--- config.mk ---
export PLATFORM = ihp-sg13g2
export DESIGN_NAME = lcv_div_iter
export DESIGN_NICKNAME = d
export VERILOG_FILES = /design/src/rtl/lcv_div_iter.sv
export SDC_FILE = /design/constraint.sdc
export NUM_CORES = 1
export LEC_CHECK = 0
export ABC_AREA = 1
export BUFFER_PORTS_ARGS = -buffer_cell sg13g2_buf_1
export CORE_UTILIZATION = 50
export CTS_BUF_LIST = sg13g2_buf_2
export DETAILED_ROUTE_END_ITERATION = 16
export HOLD_SLACK_MARGIN = 0.03
export PLACE_DENSITY = 0.7
export SLEW_MARGIN = 30
export SYNTH_ARGS = -nofsm -noshare
export SYNTH_HDL_FRONTEND = slang
export SYNTH_SLANG_ARGS = --single-unit
export TNS_END_PERCENT = 30
--- constraint.sdc ---
create_clock -name clk -period 14.2 [get_ports clk]
set_input_delay 2.13 -clock clk [delete_from_list [all_inputs] [get_ports clk]]
set_output_delay 2.13 -clock clk [all_outputs]
set_load 0.005 [all_outputs]
--- src/rtl/lcv_div_iter.sv ---
// Iterative radix-2 restoring divider, one quotient bit per clock.
// Signed or unsigned per operation, valid/ready handshake on both sides.
module lcv_div_iter #(
  parameter int WIDTH = 32
) (
  input  logic             clk,
  input  logic             rst,
  input  logic             inp_valid,
  output logic             inp_ready,
  input  logic [WIDTH-1:0] inp_a,
  input  logic [WIDTH-1:0] inp_b,
  input  logic             inp_signed,
  output logic             outp_valid,
  input  logic             outp_ready,
  output logic [WIDTH-1:0] outp_quot,
  output logic [WIDTH-1:0] outp_rem,
  output logic             outp_div_by_zero
);

  localparam int CW = $clog2(WIDTH + 1);
  localparam logic [WIDTH-1:0] MIN_VAL = {1'b1, {(WIDTH-1){1'b0}}};

  typedef enum logic [2:0] {
    S_IDLE,
    S_PREP,
    S_RUN,
    S_FIXUP,
    S_DONE
  } state_e;

  state_e           state_q;
  logic [WIDTH-1:0] a_q, b_q;
  logic             signed_q, a_neg_q, b_neg_q, dbz_q;
  logic [WIDTH-1:0] dvd_q;   // dividend bits shift out, quotient bits shift in
  logic [WIDTH:0]   rem_q;
  logic [WIDTH:0]   dsr_q;
  logic [CW-1:0]    cnt_q;
  logic             outp_valid_q, outp_dbz_q;
  logic [WIDTH-1:0] outp_quot_q, outp_rem_q;

  logic             a_neg_d, b_neg_d;
  logic [WIDTH-1:0] a_mag_d, b_mag_d;
  logic [WIDTH:0]   rem_shift;
  logic [WIDTH+1:0] trial;
  logic             borrow;
  logic [WIDTH:0]   rem_d;
  logic [WIDTH-1:0] dvd_d;
  logic             overflow;
  logic [WIDTH-1:0] quot_d, rem_out_d;

  // NOTE: every always_comb output gets a default first so no path leaves it unassigned (no latch).
  always_comb begin
    a_neg_d   = signed_q & a_q[WIDTH-1];
    b_neg_d   = signed_q & b_q[WIDTH-1];
    // |MIN| wraps to MIN, which is the correct unsigned magnitude
    a_mag_d   = a_neg_d ? -a_q : a_q;
    b_mag_d   = b_neg_d ? -b_q : b_q;

    rem_shift = (rem_q << 1) | {{WIDTH{1'b0}}, dvd_q[WIDTH-1]};
    trial     = {1'b0, rem_shift} - {1'b0, dsr_q};
    borrow    = trial[WIDTH+1];
    rem_d     = borrow ? rem_shift : trial[WIDTH:0];
    dvd_d     = {dvd_q[WIDTH-2:0], ~borrow};

    overflow  = signed_q && (a_q == MIN_VAL) && (b_q == '1);
    quot_d    = (a_neg_q ^ b_neg_q) ? -dvd_q : dvd_q;
    rem_out_d = a_neg_q ? -rem_q[WIDTH-1:0] : rem_q[WIDTH-1:0];
    if (dbz_q) begin
      quot_d    = '1;
      rem_out_d = a_q;
    end else if (overflow) begin
      quot_d    = MIN_VAL;
      rem_out_d = '0;
    end
  end

  // NOTE: sequential state uses non-blocking assignments so every register samples pre-edge values.
  always_ff @(posedge clk or posedge rst) begin
    if (rst) begin
      state_q      <= S_IDLE;
      a_q          <= '0;
      b_q          <= '0;
      signed_q     <= 1'b0;
      a_neg_q      <= 1'b0;
      b_neg_q      <= 1'b0;
      dbz_q        <= 1'b0;
      dvd_q        <= '0;
      rem_q        <= '0;
      dsr_q        <= '0;
      cnt_q        <= '0;
      outp_valid_q <= 1'b0;
      outp_dbz_q   <= 1'b0;
      outp_quot_q  <= '0;
      outp_rem_q   <= '0;
    end else begin
      case (state_q)
        S_IDLE: begin
          if (inp_valid) begin
            a_q      <= inp_a;
            b_q      <= inp_b;
            signed_q <= inp_signed;
            state_q  <= S_PREP;
          end
        end
        S_PREP: begin
          a_neg_q <= a_neg_d;
          b_neg_q <= b_neg_d;
          dbz_q   <= (b_q == '0);
          dvd_q   <= a_mag_d;
          rem_q   <= '0;
          dsr_q   <= {1'b0, b_mag_d};
          cnt_q   <= CW'(WIDTH);
          state_q <= S_RUN;
        end
        S_RUN: begin
          // counter walks WIDTH..0; the zero cycle only hands over to FIXUP
          if (cnt_q != '0) begin
            rem_q <= rem_d;
            dvd_q <= dvd_d;
            cnt_q <= cnt_q - CW'(1);
          end else begin
            state_q <= S_FIXUP;
          end
        end
        S_FIXUP: begin
          outp_quot_q  <= quot_d;
          outp_rem_q   <= rem_out_d;
          outp_dbz_q   <= dbz_q;
          outp_valid_q <= 1'b1;
          state_q      <= S_DONE;
        end
        S_DONE: begin
          if (outp_ready) begin
            outp_valid_q <= 1'b0;
            state_q      <= S_IDLE;
          end
        end
        default: state_q <= S_IDLE;
      endcase
    end
  end

  assign inp_ready        = (state_q == S_IDLE);
  assign outp_valid       = outp_valid_q;
  assign outp_quot        = outp_quot_q;
  assign outp_rem         = outp_rem_q;
  assign outp_div_by_zero = outp_dbz_q;

endmodule

--- ihp-sg13g2_excerpts/config.mk ---
# Excerpt of ihp-sg13g2/config.mk
# The design's config.mk overrides what is set with ?=.
export DONT_USE_CELLS += \
sg13g2_lgcp_1 \
sg13g2_sighold \
sg13g2_slgcp_1 \
sg13g2_dfrbp_2
export IO_PLACER_V ?= Metal2
export IO_PLACER_H ?= Metal3
export CORE_MARGIN ?= 17.5
export PLACE_DENSITY ?= 0.65
export MIN_ROUTING_LAYER    ?= Metal2
export MAX_ROUTING_LAYER    ?= Metal5
--- ihp-sg13g2_excerpts/tech.lef ---
# Excerpt of ihp-sg13g2/lef/sg13g2_tech.lef
LAYER Metal1
  TYPE ROUTING ;
  DIRECTION HORIZONTAL ;
  PITCH 0.42 ;
  WIDTH 0.16 ;
END Metal1
LAYER Metal2
  TYPE ROUTING ;
  DIRECTION VERTICAL ;
  PITCH 0.48 ;
  WIDTH 0.20 ;
END Metal2
LAYER Metal3
  TYPE ROUTING ;
  DIRECTION HORIZONTAL ;
  PITCH 0.42 ;
  WIDTH 0.20 ;
END Metal3
LAYER Metal4
  TYPE ROUTING ;
  DIRECTION VERTICAL ;
  PITCH 0.48 ;
  WIDTH 0.20 ;
END Metal4
LAYER Metal5
  TYPE ROUTING ;
  DIRECTION HORIZONTAL ;
  PITCH 0.42 ;
  WIDTH 0.20 ;
END Metal5
# Excerpt of ihp-sg13g2/lef/sg13g2_stdcell.lef
SITE CoreSite
  CLASS CORE ;
  SIZE 0.48 BY 3.78 ;
END CoreSite
--- ihp-sg13g2_excerpts/setRC.tcl ---
# Excerpt of ihp-sg13g2/setRC.tcl
# kohm/um and pF/um, for estimates until the routed wires are extracted.
set_layer_rc -layer Metal2 -resistance 2.53519E-03 -capacitance 1.69121E-04
set_layer_rc -layer Metal3 -resistance 1.54329E-03 -capacitance 1.82832E-04
set_layer_rc -layer Metal4 -resistance 6.31424E-04 -capacitance 1.66454E-04
set_layer_rc -layer Metal5 -resistance 6.84051E-04 -capacitance 8.57431E-05
set_wire_rc -signal -resistance 2.07259E-03 -capacitance 1.73072E-04
set_wire_rc -clock -resistance 2.48603E-03 -capacitance 1.44812E-04
--- ihp-sg13g2_excerpts/cells.lib ---
/* Parts of the Liberty data used for synthesis and timing (excerpt, values as in the source).
   Cells: for some kinds of gate, the type with the most instances after synthesis of the first run.
   Some cells of the worst setup path after synthesis of the first run are included. Some of that
   path's arcs have their delay table, with only the index points near the path's slews and loads.
   Where several tables fit an arc's edges, the slowest sets its delay; tables that set no delay on
   this path are left out. Other cells, attributes and tables are omitted. */
/* ihp-sg13g2/lib/sg13g2_stdcell_typ_1p20V_25C.lib */
library (sg13g2_stdcell_typ_1p20V_25C) {
  delay_model : table_lookup;
  capacitive_load_unit (1,pf);
  leakage_power_unit : "1pW";
  time_unit : "1ns";
  voltage_unit : "1V";
  nom_temperature : 25;
  nom_voltage : 1.2;
  operating_conditions (sg13g2_stdcell_typ_1p20V_25C) {
    process : 1;
    temperature : 25;
    voltage : 1.2;
  }
  lu_table_template (TIMING_DELAY_7x7ds1) {
    variable_1 : input_net_transition;
    variable_2 : total_output_net_capacitance;
  }
  cell (sg13g2_a21oi_1) {
    area : 9.072;
    cell_leakage_power : 114.477;
    pin (Y) {
      direction : "output";
      function : "!((A1*A2)+B1)";
      max_capacitance : 0.3;
      timing () {
        related_pin : "B1";
        timing_sense : negative_unate;
        timing_type : combinational;
        when : "(A1 * !A2)";
        cell_rise (TIMING_DELAY_7x7ds1) {
          index_1 ("0.0186, 0.0966, 0.174");
          index_2 ("0.001, 0.0234, 0.039");
          values ( \
            "0.0442518, 0.177882, 0.26846", \
            "0.0714742, 0.213119, 0.303945", \
            "0.0880628, 0.246723, 0.338496" \
          );
        }
      }
    }
    pin (A1) {
      direction : "input";
      capacitance : 0.00301392;
    }
    pin (A2) {
      direction : "input";
      capacitance : 0.00304949;
    }
    pin (B1) {
      direction : "input";
      capacitance : 0.00287829;
    }
  }
  cell (sg13g2_buf_1) {
    area : 7.2576;
    pin (X) {
      direction : "output";
      function : "A";
      max_capacitance : 0.3;
      timing () {
        related_pin : "A";
        timing_sense : positive_unate;
        timing_type : combinational;
        cell_rise (TIMING_DELAY_7x7ds1) {
          index_1 ("0.0186, 0.0966, 0.174, 0.3294");
          index_2 ("0.001, 0.0234, 0.039, 0.0648");
          values ( \
            "0.0497009, 0.115315, 0.158891, 0.230819", \
            "0.0829743, 0.149228, 0.192875, 0.26469", \
            "0.103788, 0.170779, 0.214343, 0.286279", \
            "0.132908, 0.202704, 0.246186, 0.317797" \
          );
        }
      }
    }
    pin (A) {
      direction : "input";
      capacitance : 0.00226339;
    }
  }
  cell (sg13g2_dfrbpq_1) {
    area : 48.9888;
    cell_leakage_power : 510.516;
    pin (Q) {
      direction : "output";
      function : "IQ";
      max_capacitance : 0.3;
    }
    pin (CLK) {
      direction : "input";
      capacitance : 0.00276968;
    }
    pin (D) {
      direction : "input";
      capacitance : 0.00141962;
    }
    pin (RESET_B) {
      direction : "input";
      capacitance : 0.00508666;
    }
    ff (IQ,IQN) {
      clear : "RESET_B'";
      clocked_on : "CLK";
      next_state : "D";
    }
  }
  cell (sg13g2_nand2_1) {
    area : 7.2576;
    cell_leakage_power : 81.2456;
    pin (Y) {
      direction : "output";
      function : "!(A*B)";
      max_capacitance : 0.3;
      timing () {
        related_pin : "B";
        timing_sense : negative_unate;
        timing_type : combinational;
        cell_rise (TIMING_DELAY_7x7ds1) {
          index_1 ("0.0186, 0.0966");
          index_2 ("0.001, 0.0234");
          values ( \
            "0.0264791, 0.090237", \
            "0.0522366, 0.133473" \
          );
        }
      }
    }
    pin (A) {
      direction : "input";
      capacitance : 0.00288593;
    }
    pin (B) {
      direction : "input";
      capacitance : 0.00297812;
    }
  }
  cell (sg13g2_nor2_1) {
    area : 7.2576;
    pin (Y) {
      direction : "output";
      function : "!(A+B)";
      max_capacitance : 0.3;
      timing () {
        related_pin : "B";
        timing_sense : negative_unate;
        timing_type : combinational;
        cell_fall (TIMING_DELAY_7x7ds1) {
          index_1 ("0.0186, 0.0966, 0.174, 0.3294");
          index_2 ("0.001, 0.0234");
          values ( \
            "0.0219387, 0.0737406", \
            "0.0431965, 0.119781", \
            "0.0545436, 0.154157", \
            "0.0688692, 0.205559" \
          );
        }
      }
    }
    pin (A) {
      direction : "input";
      capacitance : 0.00304068;
    }
    pin (B) {
      direction : "input";
      capacitance : 0.00291906;
    }
  }
  cell (sg13g2_o21ai_1) {
    area : 9.072;
    cell_leakage_power : 126.64;
    pin (Y) {
      direction : "output";
      function : "!((A1+A2)*B1)";
      max_capacitance : 0.3;
    }
    pin (A1) {
      direction : "input";
      capacitance : 0.00337155;
    }
    pin (A2) {
      direction : "input";
      capacitance : 0.0033406;
    }
    pin (B1) {
      direction : "input";
      capacitance : 0.00320963;
    }
  }
}
# After elaboration in Yosys (flattened, before gate mapping)
# Index checks and enable logic that the tools add are counted.
# W data, S select, Z words.
[word_totals]
regBits = 239
in_bits = 69
output_inout_bits = 67
wordCells = 68
[op_classes]
n_addsub = 6
eq_ne = 10
muxes = 21
bitwise_logic = 5
reduce_logical = 11
[op_table]
columns = ["operator", "n"]
rows = [
  ["$mux W32", 11],
  ["$neg A32 Y32", 4],
  ["$pmux W32 S2", 2],
  ["$eq A32 B32 Y1 const B", 2],
  ["$sub A33 B32 Y34", 1],
  ["$or A33 B1 Y33", 1],
  ["$logic_not A32 Y1", 1],
  ["$pmux W3 S5", 1],
  ["$pmux W6 S2", 1],
  ["$mux W3", 3],
  ["$ne A2 B2 Y1 const B", 4],
  ["$eq A3 B2 Y1 const B", 2],
  ["$mux W6", 1],
  ["$reduce_and A2 Y1", 3],
  ["$reduce_bool A6 Y1", 1],
  ["$sub A6 B1 Y6 const B", 1],
  ["$reduce_bool A2 Y1", 2],
  ["$eq A3 B1 Y1 const B", 1],
  ["$eq A3 B3 Y1 const B", 1],
  ["$logic_not A3 Y1", 1],
  ["$reduce_and A3 Y1", 1],
  ["$and A1 B1 Y1", 2],
  ["$logic_and A1 B1 Y1", 2],
  ["$pmux W1 S2", 1],
  ["3 further kinds", 3],
]

# Logic depth before layout (Yosys ltp)
# Gate-level depths: netlist of the first run.
[logic_depth]
word_depth = 5
mapped_depth = 40
depth_no_buf = 39

# Least setup slack after synthesis of the first run
# No wires, ideal clock.
[synth_timing]
path_type = "input to register"
start = "input inp_valid"
end = "register a_q[0]"
setup_ns = 0.124
arrival_ns = 2.722
t_required_ns = 14.076
path_slack_ns = 11.353
cell_stages = 6
n_path_buf = 3
cell_sequence = "nand2_1 -> buf_1 -> buf_1 -> buf_1 -> nor2_1 -> a21oi_1"
[synth_via]
elab_chain_len = 1
[synth_rtl]
columns = ["element", "line", "text"]
rows = [
  ["from (decl)", "8", "input logic inp_valid,"],
  ["$reduce_and A2 Y1 (no line)", "n/a", ""],
  ["to (signal assigned)", "99", "a_q <= inp_a;"],
  ["to (decl)", "32", "logic [WIDTH-1:0] a_q, b_q;"],
]
# Every way passes these cells.
# A chain may end at the register's enable or synchronous reset.

# Cells and area after synthesis of the first run, for the excerpt's cell types
[synth_cells_by_type]
columns = ["cell", "n", "total_area_um2"]
rows = [
  ["nand2_1", 247, 1792.6],
  ["dfrbpq_1", 239, 11708.3],
  ["a21oi_1", 194, 1760.0],
  ["o21ai_1", 183, 1660.2],
  ["nor2_1", 176, 1277.3],
  ["buf_1", 68, 493.5],
  ["types not in the excerpt (30)", 558, 6200.2],
  ["total", 1665, 24892.2],
]

# Slew, load and delay along the worst setup path after synthesis of the first run
# No wires, ideal clock.
[synth_launch]
path_type = "input to register"
port_arrival_ns = 2.1300
[synth_arcs]
columns = ["cell", "pins", "edge_in_out", "input_slew_ns", "fanout", "load_cap_pF", "arc_delay_ns"]
rows = [
  ["nand2_1", "B -> Y", "fall -> rise", 0.0000, 1, 0.0023, 0.0238],
  ["buf_1", "A -> X", "rise -> rise", 0.0277, 6, 0.0138, 0.0910],
  ["buf_1", "A -> X", "rise -> rise", 0.0656, 10, 0.0398, 0.1815],
  ["buf_1", "A -> X", "rise -> rise", 0.1697, 10, 0.0299, 0.1878],
  ["nor2_1", "B -> Y", "rise -> fall", 0.1308, 1, 0.0028, 0.0552],
  ["a21oi_1", "B1 -> Y", "fall -> rise", 0.0371, 1, 0.0014, 0.0532],
]
[synth_path_end]
arrival_ns = 2.7224
t_required_ns = 14.0757
path_slack_ns = 11.3533

==> results of run 1 <==
[power by group]
part | internal, µW | switching [µW]
Combinational | 473 | 700
Clock | 97.8 | 162
Sequential | 1340 | 157
[flip-flops by register name, summed over array words and instances (netlist names), 3 cells and up]
register / cells
a_q: 32
b_q: 32
cnt_q: 6
dsr_q: 32
dvd_q: 32
outp_quot: 32
outp_rem: 32
rem_q: 32
state_q: 3
[per-layer routing]
| layer | global-route usage | vias up |
|---|---|---|
| Metal2 | 0.219 | 5082 |
| Metal4 | 0.00123 | 2 |
| Metal1 | - | 6197 |
| Metal5 | 0 | - |
| Metal3 | 0.144 | 250 |
[cell usage after synthesis (5+ instances only)]
master	instances	area, µm²
nand2_1	247	1790
dfrbpq_1	239	11700
a21oi_1	194	1760
o21ai_1	183	1660
nor2_1	176	1280
inv_1	134	729
xnor2_1	104	1510
buf_1	68	494
nand3_1	41	372
a22oi_1	37	401
mux2_1	34	617
nor2_2	33	359
nand2b_1	23	209
nand2_2	21	229
nand3b_1	19	241
nor2b_1	18	163
xor2_1	15	218
inv_2	14	102
buf_8	10	236
nand4_1	8	87.1
nor3_2	7	114
a21o_1	5	63.5
[area by class of cell]
class,count,share of cell area
flip-flops and latches,239,0.437
clock buffers,65,0.0220
clock inverters,34,0.00758
inverters,151,0.0325
multi-input cells,1191,0.426
repair buffers,279,0.0755
[stage by stage]
step	power, µW	hold WS [ns]	instance area, µm²	cells	setup WS (ns)
4_1_cts	2930	0.299	26800	1959	10.55
2_1_floorplan	2380	0.268	24900	1665	7.82
5_1_grt	3140	0.316	26800	1959	10.16
3_5_place_dp	2680	0.282	26000	1860	10.29
6_report	2930	0.304	26800	1959	10.54
3_3_place_gp	2650	0.279	26000	1860	10.33
[final timing paths]
path | slack, ns | cells after the start | end
min in group asynchronous | 1.96 | 2 | outp_rem[29]$_DFFE_PP0P_
setup / recovery | 10.54 | 42 | outp_quot[12]$_DFFE_PP0P_
hold reg to reg | 0.30 | 2 | rem_q[31]$_DFFE_PP0P_
setup reg to reg | 10.54 | 42 | outp_quot[12]$_DFFE_PP0P_
max in group asynchronous | 10.77 | 9 | rem_q[13]$_DFFE_PP0P_
hold / removal | 0.30 | 2 | rem_q[31]$_DFFE_PP0P_
[logic make-up after synthesis]
family          share of synthesized area
mux                                0.0248
simple gates                        0.206
flops                               0.470
buf+inv                            0.0715
compound gates                      0.158
xor+xnor                           0.0694
[critical path, delay by kind of cell, from the launching register on]
family | cells | cell delay, ns
AND/OR/NAND/NOR | 30 | 2.24
buffers and inverters | 11 | 0.96
AO/OA/AOI/OAI | 1 | 0.08
flip-flops | 1 | 0.24
==> qor.txt, run 1 <==
Final net count -> 1995
Die Ht -> 258 µm
Multi-input combinational cell area -> 0.0114 mm²
Drt wl/cell -> 23.4 µm
Max cap viols -> 0
Post-detailed-route DRC marker count -> 0
Number of resized instances in the post-cts repair step -> 0
Clock transition time at the flip-flop clock pins of the worst setup and hold paths -> 0.06 ns
Worst r2r src -> a_q[0]$_DFFE_PP0P_
Net count of the mapped netlist -> 1734
Antenna violations before repair -> 1
Finished Core Util -> 0.549
Signed area change from the synthesized netlist to the final layout -> 7.67%
Count of H-tree levels built during CTS -> 3
TritonRoute pass-1 iters -> 5
Number of DRC markers in iteration 0 -> 508
Average cell area after synthesis -> 15.0 µm²
Status -> complete, no violations
TritonCTS clock tree -> done
Critical Path Fanout Max -> 8
Initial standard-cell utilization of the core -> 0.510
Count of final max-slew check failures -> 0
Vias in the first global route -> 11500
I/O pin cnt -> 136
Number of filler cells placed in the layout -> 2787
Setup violators final -> 0
Overflow left after global routing -> 0
Sequential element share of the synthesized area -> 0.470
Largest buffer count on any clock path -> 3
Worst stage delay on the critical path -> 0.24 ns
Unrepaired setup endpoints after global routing -> no
Netlist Area Pre-Place -> 0.0249 mm²
Library cells used by synthesis -> 36
Slew of the pin with the lowest slew margin -> 0.476 ns
Post-cts hold buffer count -> 0
Final hold violations -> 0
Fraction of layout instances using a drive strength above 1 -> 0.0822
Global placer's final weighted congestion -> 0.494
TritonCTS buffer count -> 64
DIE WIDTH -> 258 µm
Number of post-CTS setup repair buffers -> 0
Clock Root Buffer -> buf_2
Kind of end point of the critical path -> flip-flop
Total Die Area -> 0.0666 mm²
Total power density per cell area -> 109 mW/mm²
CP Launch Point -> a_q[0]$_DFFE_PP0P_
Metal2 WL -> 23.8 mm
Antenna fix cells -> 0
Core region area -> 0.0488 mm²
Final routed wirelength across all metal layers -> 45.7 mm
Required time of the critical path -> 14.54 ns
Synthesized netlist cell count -> 1665
Worst-case clock skew -> 0.0269 ns
Port bufs -> 135
Count of clock tree sinks -> 239
Routed length on Metal3 -> 20.1 mm
Mean number of vias per cell -> 5.89
Number of core rows -> 58
Setup TNS after final layout -> 0 ns
Highest clock rate -> 0.273 GHz
Flops & latches, synth -> 239
Maximum vdd drop -> 2.63 mV
Worst min-delay path category -> reg2reg
Final Critical Period -> 3.66 ns
Post-synth top flop -> dfrbpq_1
Detail Route Antenna Nets -> 0
HPWL after DPL -> 37.1 mm
GR Util All Layers -> 0.0894
Topmost layer with routed signal wires -> Metal5
Total vias in the final route -> 11500
Metal4 wire length -> 1.79 mm
Cell with the biggest individual delay on the critical path -> dfrbpq_1
Launch point of the worst hold path -> rem_q[31]$_DFFE_PP0P_
Data arrival, critical path -> 4.00 ns
Portion of the clock cycle consumed by the worst path in the final layout -> 0.258
Worst-Skew Late Latency -> 0.46 ns
Max-slew headroom at the worst pin -> 0.810
Most frequent cells in the layout -> buf_1, nand2_1, dfrbpq_1
Pin count of the biggest net entering global routing -> 9
Most frequent standard cell in the layout excluding fill and tap cells -> buf_1
Static leakage -> 1.49 µW
Wire length of the first global-routing pass -> 72.0 mm
Startpoint kind of the worst setup timing path -> flip-flop
Yosys warning count -> 1
Footprint of the flip-flops and latches -> 0.0117 mm²
Number of well taps -> 0
Category of the most critical setup path -> reg2reg
Most used cell, CP -> nor2_2
Number of max-fanout violations in the final report -> 0
Note: power is estimated with default switching activity, not from simulation.
==> run 2, diff against run 1 <==
==> constraint.sdc (replaced) <==
create_clock -name clk -period 3.85 [get_ports clk]
set_input_delay 0.5775 -clock clk [delete_from_list [all_inputs] [get_ports clk]]
set_output_delay 0.5775 -clock clk [all_outputs]
set_load 0.005 [all_outputs]
==> run 2 against run 1 <==
  * Sequential power rose to 3.7 times the previous value
  * Combinational power grew to 3.7 times the previous value
  * Sequential cell count stayed put
  * Cell area barely moved
  * Final cell count down 0.10%
  * Critical path type unchanged
==> qor.txt, run 2 (same netlist as run 1, synthesis figures left out) <==
Number of well taps -> 0
Most frequent cells in the layout -> buf_1, nand2_1, dfrbpq_1
Number of core rows -> 58
Clock Root Buffer -> buf_2
Largest buffer count on any clock path -> 3
Total vias in the final route -> 11500
DIE WIDTH -> 258 µm
Critical Path Fanout Max -> 8
Delay-heaviest family, CP -> simple AND/OR/NAND/NOR gates
Initial standard-cell utilization of the core -> 0.510
Switch share -> 0.348
Most used cell, CP -> nor2_2
Maximum vdd drop -> 12.2 mV
Slew of the pin with the lowest slew margin -> 0.461 ns
Count of H-tree levels built during CTS -> 3
Power share of the combinational group -> 0.399
TritonCTS buffer count -> 63
Pin count of the biggest net entering global routing -> 9
Signed area change from the synthesized netlist to the final layout -> 7.64%
Worst-case clock skew -> 0.0349 ns
Switching Power -> 3750 µW
Kind of end point of the critical path -> flip-flop
Vias in the first global route -> 11300
Fraction of layout instances using a drive strength above 1 -> 0.0843
Setup TNS after final layout -> 0 ns
Max cap viols -> 0
Overflow left after global routing -> 0
Number of filler cells placed in the layout -> 2787
Global placer's final weighted congestion -> 0.490
Total power density per cell area -> 402 mW/mm²
Core region area -> 0.0488 mm²
Final hold violations -> 0
Clock transition time at the flip-flop clock pins of the worst setup and hold paths -> 0.06 ns
Number of post-CTS setup repair buffers -> 0
Detail Route Antenna Nets -> 0
Worst stage delay on the critical path -> 0.24 ns
Fraction of power consumed by sequential logic -> 0.511
Portion of the clock cycle consumed by the worst path in the final layout -> 0.893
Post-detailed-route DRC marker count -> 0
Wire length of the first global-routing pass -> 71.3 mm
Count of clock tree sinks -> 239
Setup violators final -> 0
Highest clock rate -> 0.291 GHz
Final routed wirelength across all metal layers -> 45.7 mm
Mean number of vias per cell -> 5.86
Category of the most critical setup path -> reg2reg
Port bufs -> 135
TritonCTS clock tree -> done
Final Critical Period -> 3.44 ns
Status -> complete, no violations
Cell with the biggest individual delay on the critical path -> dfrbpq_1
Power Internal -> 7030 µW
Max-slew headroom at the worst pin -> 0.816
Static leakage -> 1.49 µW
Data arrival, critical path -> 3.75 ns
Antenna violations before repair -> 1
I/O pin cnt -> 136
Drt wl/cell -> 23.3 µm
Final net count -> 1992
Clock share of power -> 0.089
Worst path bufs/invs -> 9
Worst-Skew Late Latency -> 0.46 ns
GR Util All Layers -> 0.0885
Total Die Area -> 0.0666 mm²
Worst min-delay path category -> in2reg
Sum of internal, switching and leakage power -> 10800 µW
Setup slack of the most critical reg-to-reg path -> 0.41 ns
Antenna fix cells -> 0
HPWL after DPL -> 37.1 mm
Die Ht -> 258 µm
Required time of the critical path -> 4.16 ns
Post-cts hold buffer count -> 0
Count of final max-slew check failures -> 0
Number of DRC markers in iteration 0 -> 552
Unrepaired setup endpoints after global routing -> no
TritonRoute pass-1 iters -> 5
Finished Core Util -> 0.549
Number of resized instances in the post-cts repair step -> 0
Most frequent standard cell in the layout excluding fill and tap cells -> buf_1
Number of max-fanout violations in the final report -> 0
Startpoint kind of the worst setup timing path -> flip-flop
run 2: cell count changes in the layout (fill, tap and decap cells not counted):
cell | before | now
buf_1 | 279 | 276
buf_2 | 65 | 66
inv_1 | 160 | 157
inv_2 | 21 | 24
run 2: cell type report:
type	count	area (µm²)	area share
Inverter	151	873	0.0326
Clock inverter	34	207	0.00772
Timing Repair Buffer	277	2010	0.0751
Sequential cell	239	11700	0.437
Clock buffer	65	590	0.0220
Multi-Input combinational cell	1191	11400	0.426
run 2: metrics by stage:
stage,std cells,worst slack (ns),instance area [µm²],hold WS [ns]
finish,1957,0.412,26800,0.292
global route,1957,0.159,26800,0.216
CTS,1957,0.444,26800,0.269
detailed placement,1858,0.476,26000,0.282
global placement,1858,0.625,26000,0.278
floorplan,1665,1.02,24900,0.268
run 2: worst reg2reg max path: cells and delay by family (launching register included):
| family | cells | stage delay [ns] |
|---|---|---|
| flip-flops | 1 | 0.24 |
| AND/OR/NAND/NOR | 30 | 2.30 |
| AO/OA/AOI/OAI | 1 | 0.09 |
| buffers and inverters | 9 | 0.67 |
run 2: worst paths after layout:
kind,from,depth (start not counted),endpoint
worst max register to register,a_q[0]$_DFFE_PP0P_,40,outp_rem[17]$_DFFE_PP0P_
worst min-delay path,inp_b[31],3,b_q[31]$_DFFE_PP0P_
worst min register to register,b_q[0]$_DFFE_PP0P_,2,dsr_q[0]$_DFFE_PP0P_
max in group asynchronous,rst,6,dvd_q[14]$_DFFE_PP0P_
min in group asynchronous,rst,3,rem_q[24]$_DFFE_PP0P_
worst max-delay path,a_q[0]$_DFFE_PP0P_,40,outp_rem[17]$_DFFE_PP0P_
run 2: power by group through the flow:
| stage | logic (µW) | registers, µW | clock network (µW) |
|---|---|---|---|
| finish | 4300 | 5510 | 964 |
| global route | 4860 | 5610 | 1090 |
| detailed placement | 4280 | 5580 | 0 |
| floorplan | 3370 | 5370 | 0 |
| CTS | 4300 | 5520 | 972 |
| global placement | 4190 | 5550 | 0 |
run 2: layer usage:
layer | vias to the layer above | routed length [µm] | track usage
Metal2 | 5031 | 23900 | 0.214
Metal5 | - | 31 | 0
Metal4 | 4 | 1590 | 0.00143
Metal3 | 229 | 20200 | 0.145
Metal1 | 6209 | - | -
==> run 3, diff against run 2 <==
--- a/config.mk
+++ b/config.mk
@@ -12,6 +12,7 @@
 export DETAILED_ROUTE_END_ITERATION = 16
 export HOLD_SLACK_MARGIN = 0.03
 export PLACE_DENSITY = 0.7
+export RECOVER_POWER = 100
 export SLEW_MARGIN = 30
 export SYNTH_ARGS = -nofsm -noshare
 export SYNTH_HDL_FRONTEND = slang
==> run 3 against run 2 <==
  * Wire length is essentially flat
  * Die area unchanged
  * Largest cell class unchanged
  * Total power shrank 0.15%
  * Hold slack got worse by 0.0028 ns
  * Clock skew increased by 0.0024 ns
==> qor.txt, run 3 (same netlist as run 1, synthesis figures left out) <==
Status -> complete, no violations
TritonCTS buffer count -> 63
Worst path bufs/invs -> 9
Number of resized instances in the post-cts repair step -> 0
Final Critical Period -> 3.52 ns
TritonRoute pass-1 iters -> 5
TritonCTS clock tree -> done
Initial standard-cell utilization of the core -> 0.510
Power Internal -> 7020 µW
Detail Route Antenna Nets -> 0
Number of post-CTS setup repair buffers -> 0
Setup TNS after final layout -> 0 ns
Overflow left after global routing -> 0
Max-slew headroom at the worst pin -> 0.704
Most used cell, CP -> nor2_2
HPWL after DPL -> 37.1 mm
Global placer's final weighted congestion -> 0.490
Max cap viols -> 0
Cell with the biggest individual delay on the critical path -> dfrbpq_1
Pin count of the biggest net entering global routing -> 9
Total Die Area -> 0.0666 mm²
Static leakage -> 1.49 µW
Number of max-fanout violations in the final report -> 0
Largest buffer count on any clock path -> 3
Delay-heaviest family, CP -> simple AND/OR/NAND/NOR gates
Startpoint kind of the worst setup timing path -> flip-flop
DIE WIDTH -> 258 µm
Wire length of the first global-routing pass -> 71.3 mm
Required time of the critical path -> 4.16 ns
Post-cts hold buffer count -> 0
Kind of end point of the critical path -> flip-flop
Count of placed standard cells including taps -> 1858
Fraction of power consumed by sequential logic -> 0.512
Mean number of vias per cell -> 5.86
Antenna violations before repair -> 1
Clock Root Buffer -> buf_2
Signed area change from the synthesized netlist to the final layout -> 7.33%
Worst stage delay on the critical path -> 0.23 ns
Total power density per cell area -> 403 mW/mm²
Core region area -> 0.0488 mm²
Antenna fix cells -> 0
Switching Power -> 3740 µW
Launch point of the worst hold path -> inp_b[31]
Highest clock rate -> 0.284 GHz
Post-detailed-route DRC marker count -> 0
Final net count -> 1992
CP Launch Point -> a_q[0]$_DFFE_PP0P_
Unrepaired setup endpoints after global routing -> no
Total vias in the final route -> 11500
Category of the most critical setup path -> reg2reg
Worst-case clock skew -> 0.0373 ns
Power share of the combinational group -> 0.399
Most frequent standard cell in the layout excluding fill and tap cells -> buf_1
GR Util All Layers -> 0.0885
Slew of the pin with the lowest slew margin -> 0.743 ns
Drt wl/cell -> 23.4 µm
Final hold violations -> 0
Switch share -> 0.348
Setup violators final -> 0
Clock share of power -> 0.090
Clock transition time at the flip-flop clock pins of the worst setup and hold paths -> 0.06 ns
Number of core rows -> 58
Sum of internal, switching and leakage power -> 10800 µW
Maximum vdd drop -> 12.2 mV
Count of H-tree levels built during CTS -> 3
Most frequent cells in the layout -> buf_1, nand2_1, dfrbpq_1
Vias in the first global route -> 11300
Data arrival, critical path -> 3.83 ns
Number of well taps -> 0
Count of clock tree sinks -> 239
Fraction of layout instances using a drive strength above 1 -> 0.0751
Final routed wirelength across all metal layers -> 45.7 mm
Worst min-delay path category -> in2reg
Number of filler cells placed in the layout -> 2802
Portion of the clock cycle consumed by the worst path in the final layout -> 0.914
Number of DRC markers in iteration 0 -> 539
Die Ht -> 258 µm
Critical Path Fanout Max -> 8
Worst-Skew Late Latency -> 0.46 ns
Port bufs -> 135
Fin cells -> 1957
Count of final max-slew check failures -> 0
Worst r2r src -> a_q[0]$_DFFE_PP0P_
I/O pin cnt -> 136
[run 3: cell types whose count changed in the layout (fill, tap and decap cells not counted), moves of 2 or more]
cell,before,now
nor2_1,176,179
nand2_1,247,252
nor3_2,7,5
nor3_1,4,6
inv_1,157,162
inv_2,24,20
nand2_2,21,16
nor2_2,33,30
[run 3: layout make-up]
class | instances | area, µm² | share of cell area
clock buffer | 65 | 590 | 0.0221
clock inverter | 34 | 207 | 0.00774
inverter | 151 | 860 | 0.0322
multi-input combinational | 1191 | 11300 | 0.424
sequential | 239 | 11700 | 0.438
timing repair buffer | 277 | 2010 | 0.0753
[run 3: worst register-to-register path: cells and delay by family, from the launching register on]
| kind | cells | stage delay [ns] |
|---|---|---|
| and+or+nand+nor | 30 | 2.38 |
| buffers and inverters | 9 | 0.69 |
| AOI/OAI and AO/OA | 1 | 0.09 |
| DFF | 1 | 0.23 |
[run 3: per-layer routing]
metal,GRT usage,up-vias,routed length (µm)
Metal2,0.214,5022,23800
Metal3,0.145,235,20200
Metal5,0,-,62
Metal1,-,6198,-
Metal4,0.00143,6,1720
[run 3: through the flow]
step / instance area (µm²) / hold WS [ns] / setup WS, ns / utilization
after floorplan: 24900 / 0.268 / 1.02 / -
after global placement: 26000 / 0.278 / 0.625 / 0.532
after detailed placement: 26000 / 0.282 / 0.476 / 0.532
after CTS: 26800 / 0.269 / 0.444 / 0.549
after global routing: 26700 / 0.216 / 0.0799 / 0.547
final: 26700 / 0.289 / 0.332 / 0.547
[run 3: worst paths after layout]
| kind | endpoint | slack, ns | cells past startpoint |
|---|---|---|---|
| setup / recovery | outp_rem[17]$_DFFE_PP0P_ | 0.33 | 40 |
| hold / removal | b_q[31]$_DFFE_PP0P_ | 0.29 | 3 |
| setup reg to reg | outp_rem[17]$_DFFE_PP0P_ | 0.33 | 40 |
| hold reg to reg | dsr_q[0]$_DFFE_PP0P_ | 0.29 | 2 |
| max in group asynchronous | dsr_q[18]$_DFFE_PP0P_ | 2.45 | 6 |
| min in group asynchronous | rem_q[24]$_DFFE_PP0P_ | 0.57 | 3 |
[run 3: power by group through the flow]
stage / clock (µW) / combinational [µW] / sequential, µW
after floorplan: 0 / 3370 / 5370
after global placement: 0 / 4190 / 5550
after detailed placement: 0 / 4280 / 5580
after CTS: 972 / 4300 / 5520
after global routing: 1090 / 4850 / 5610
final: 965 / 4290 / 5510
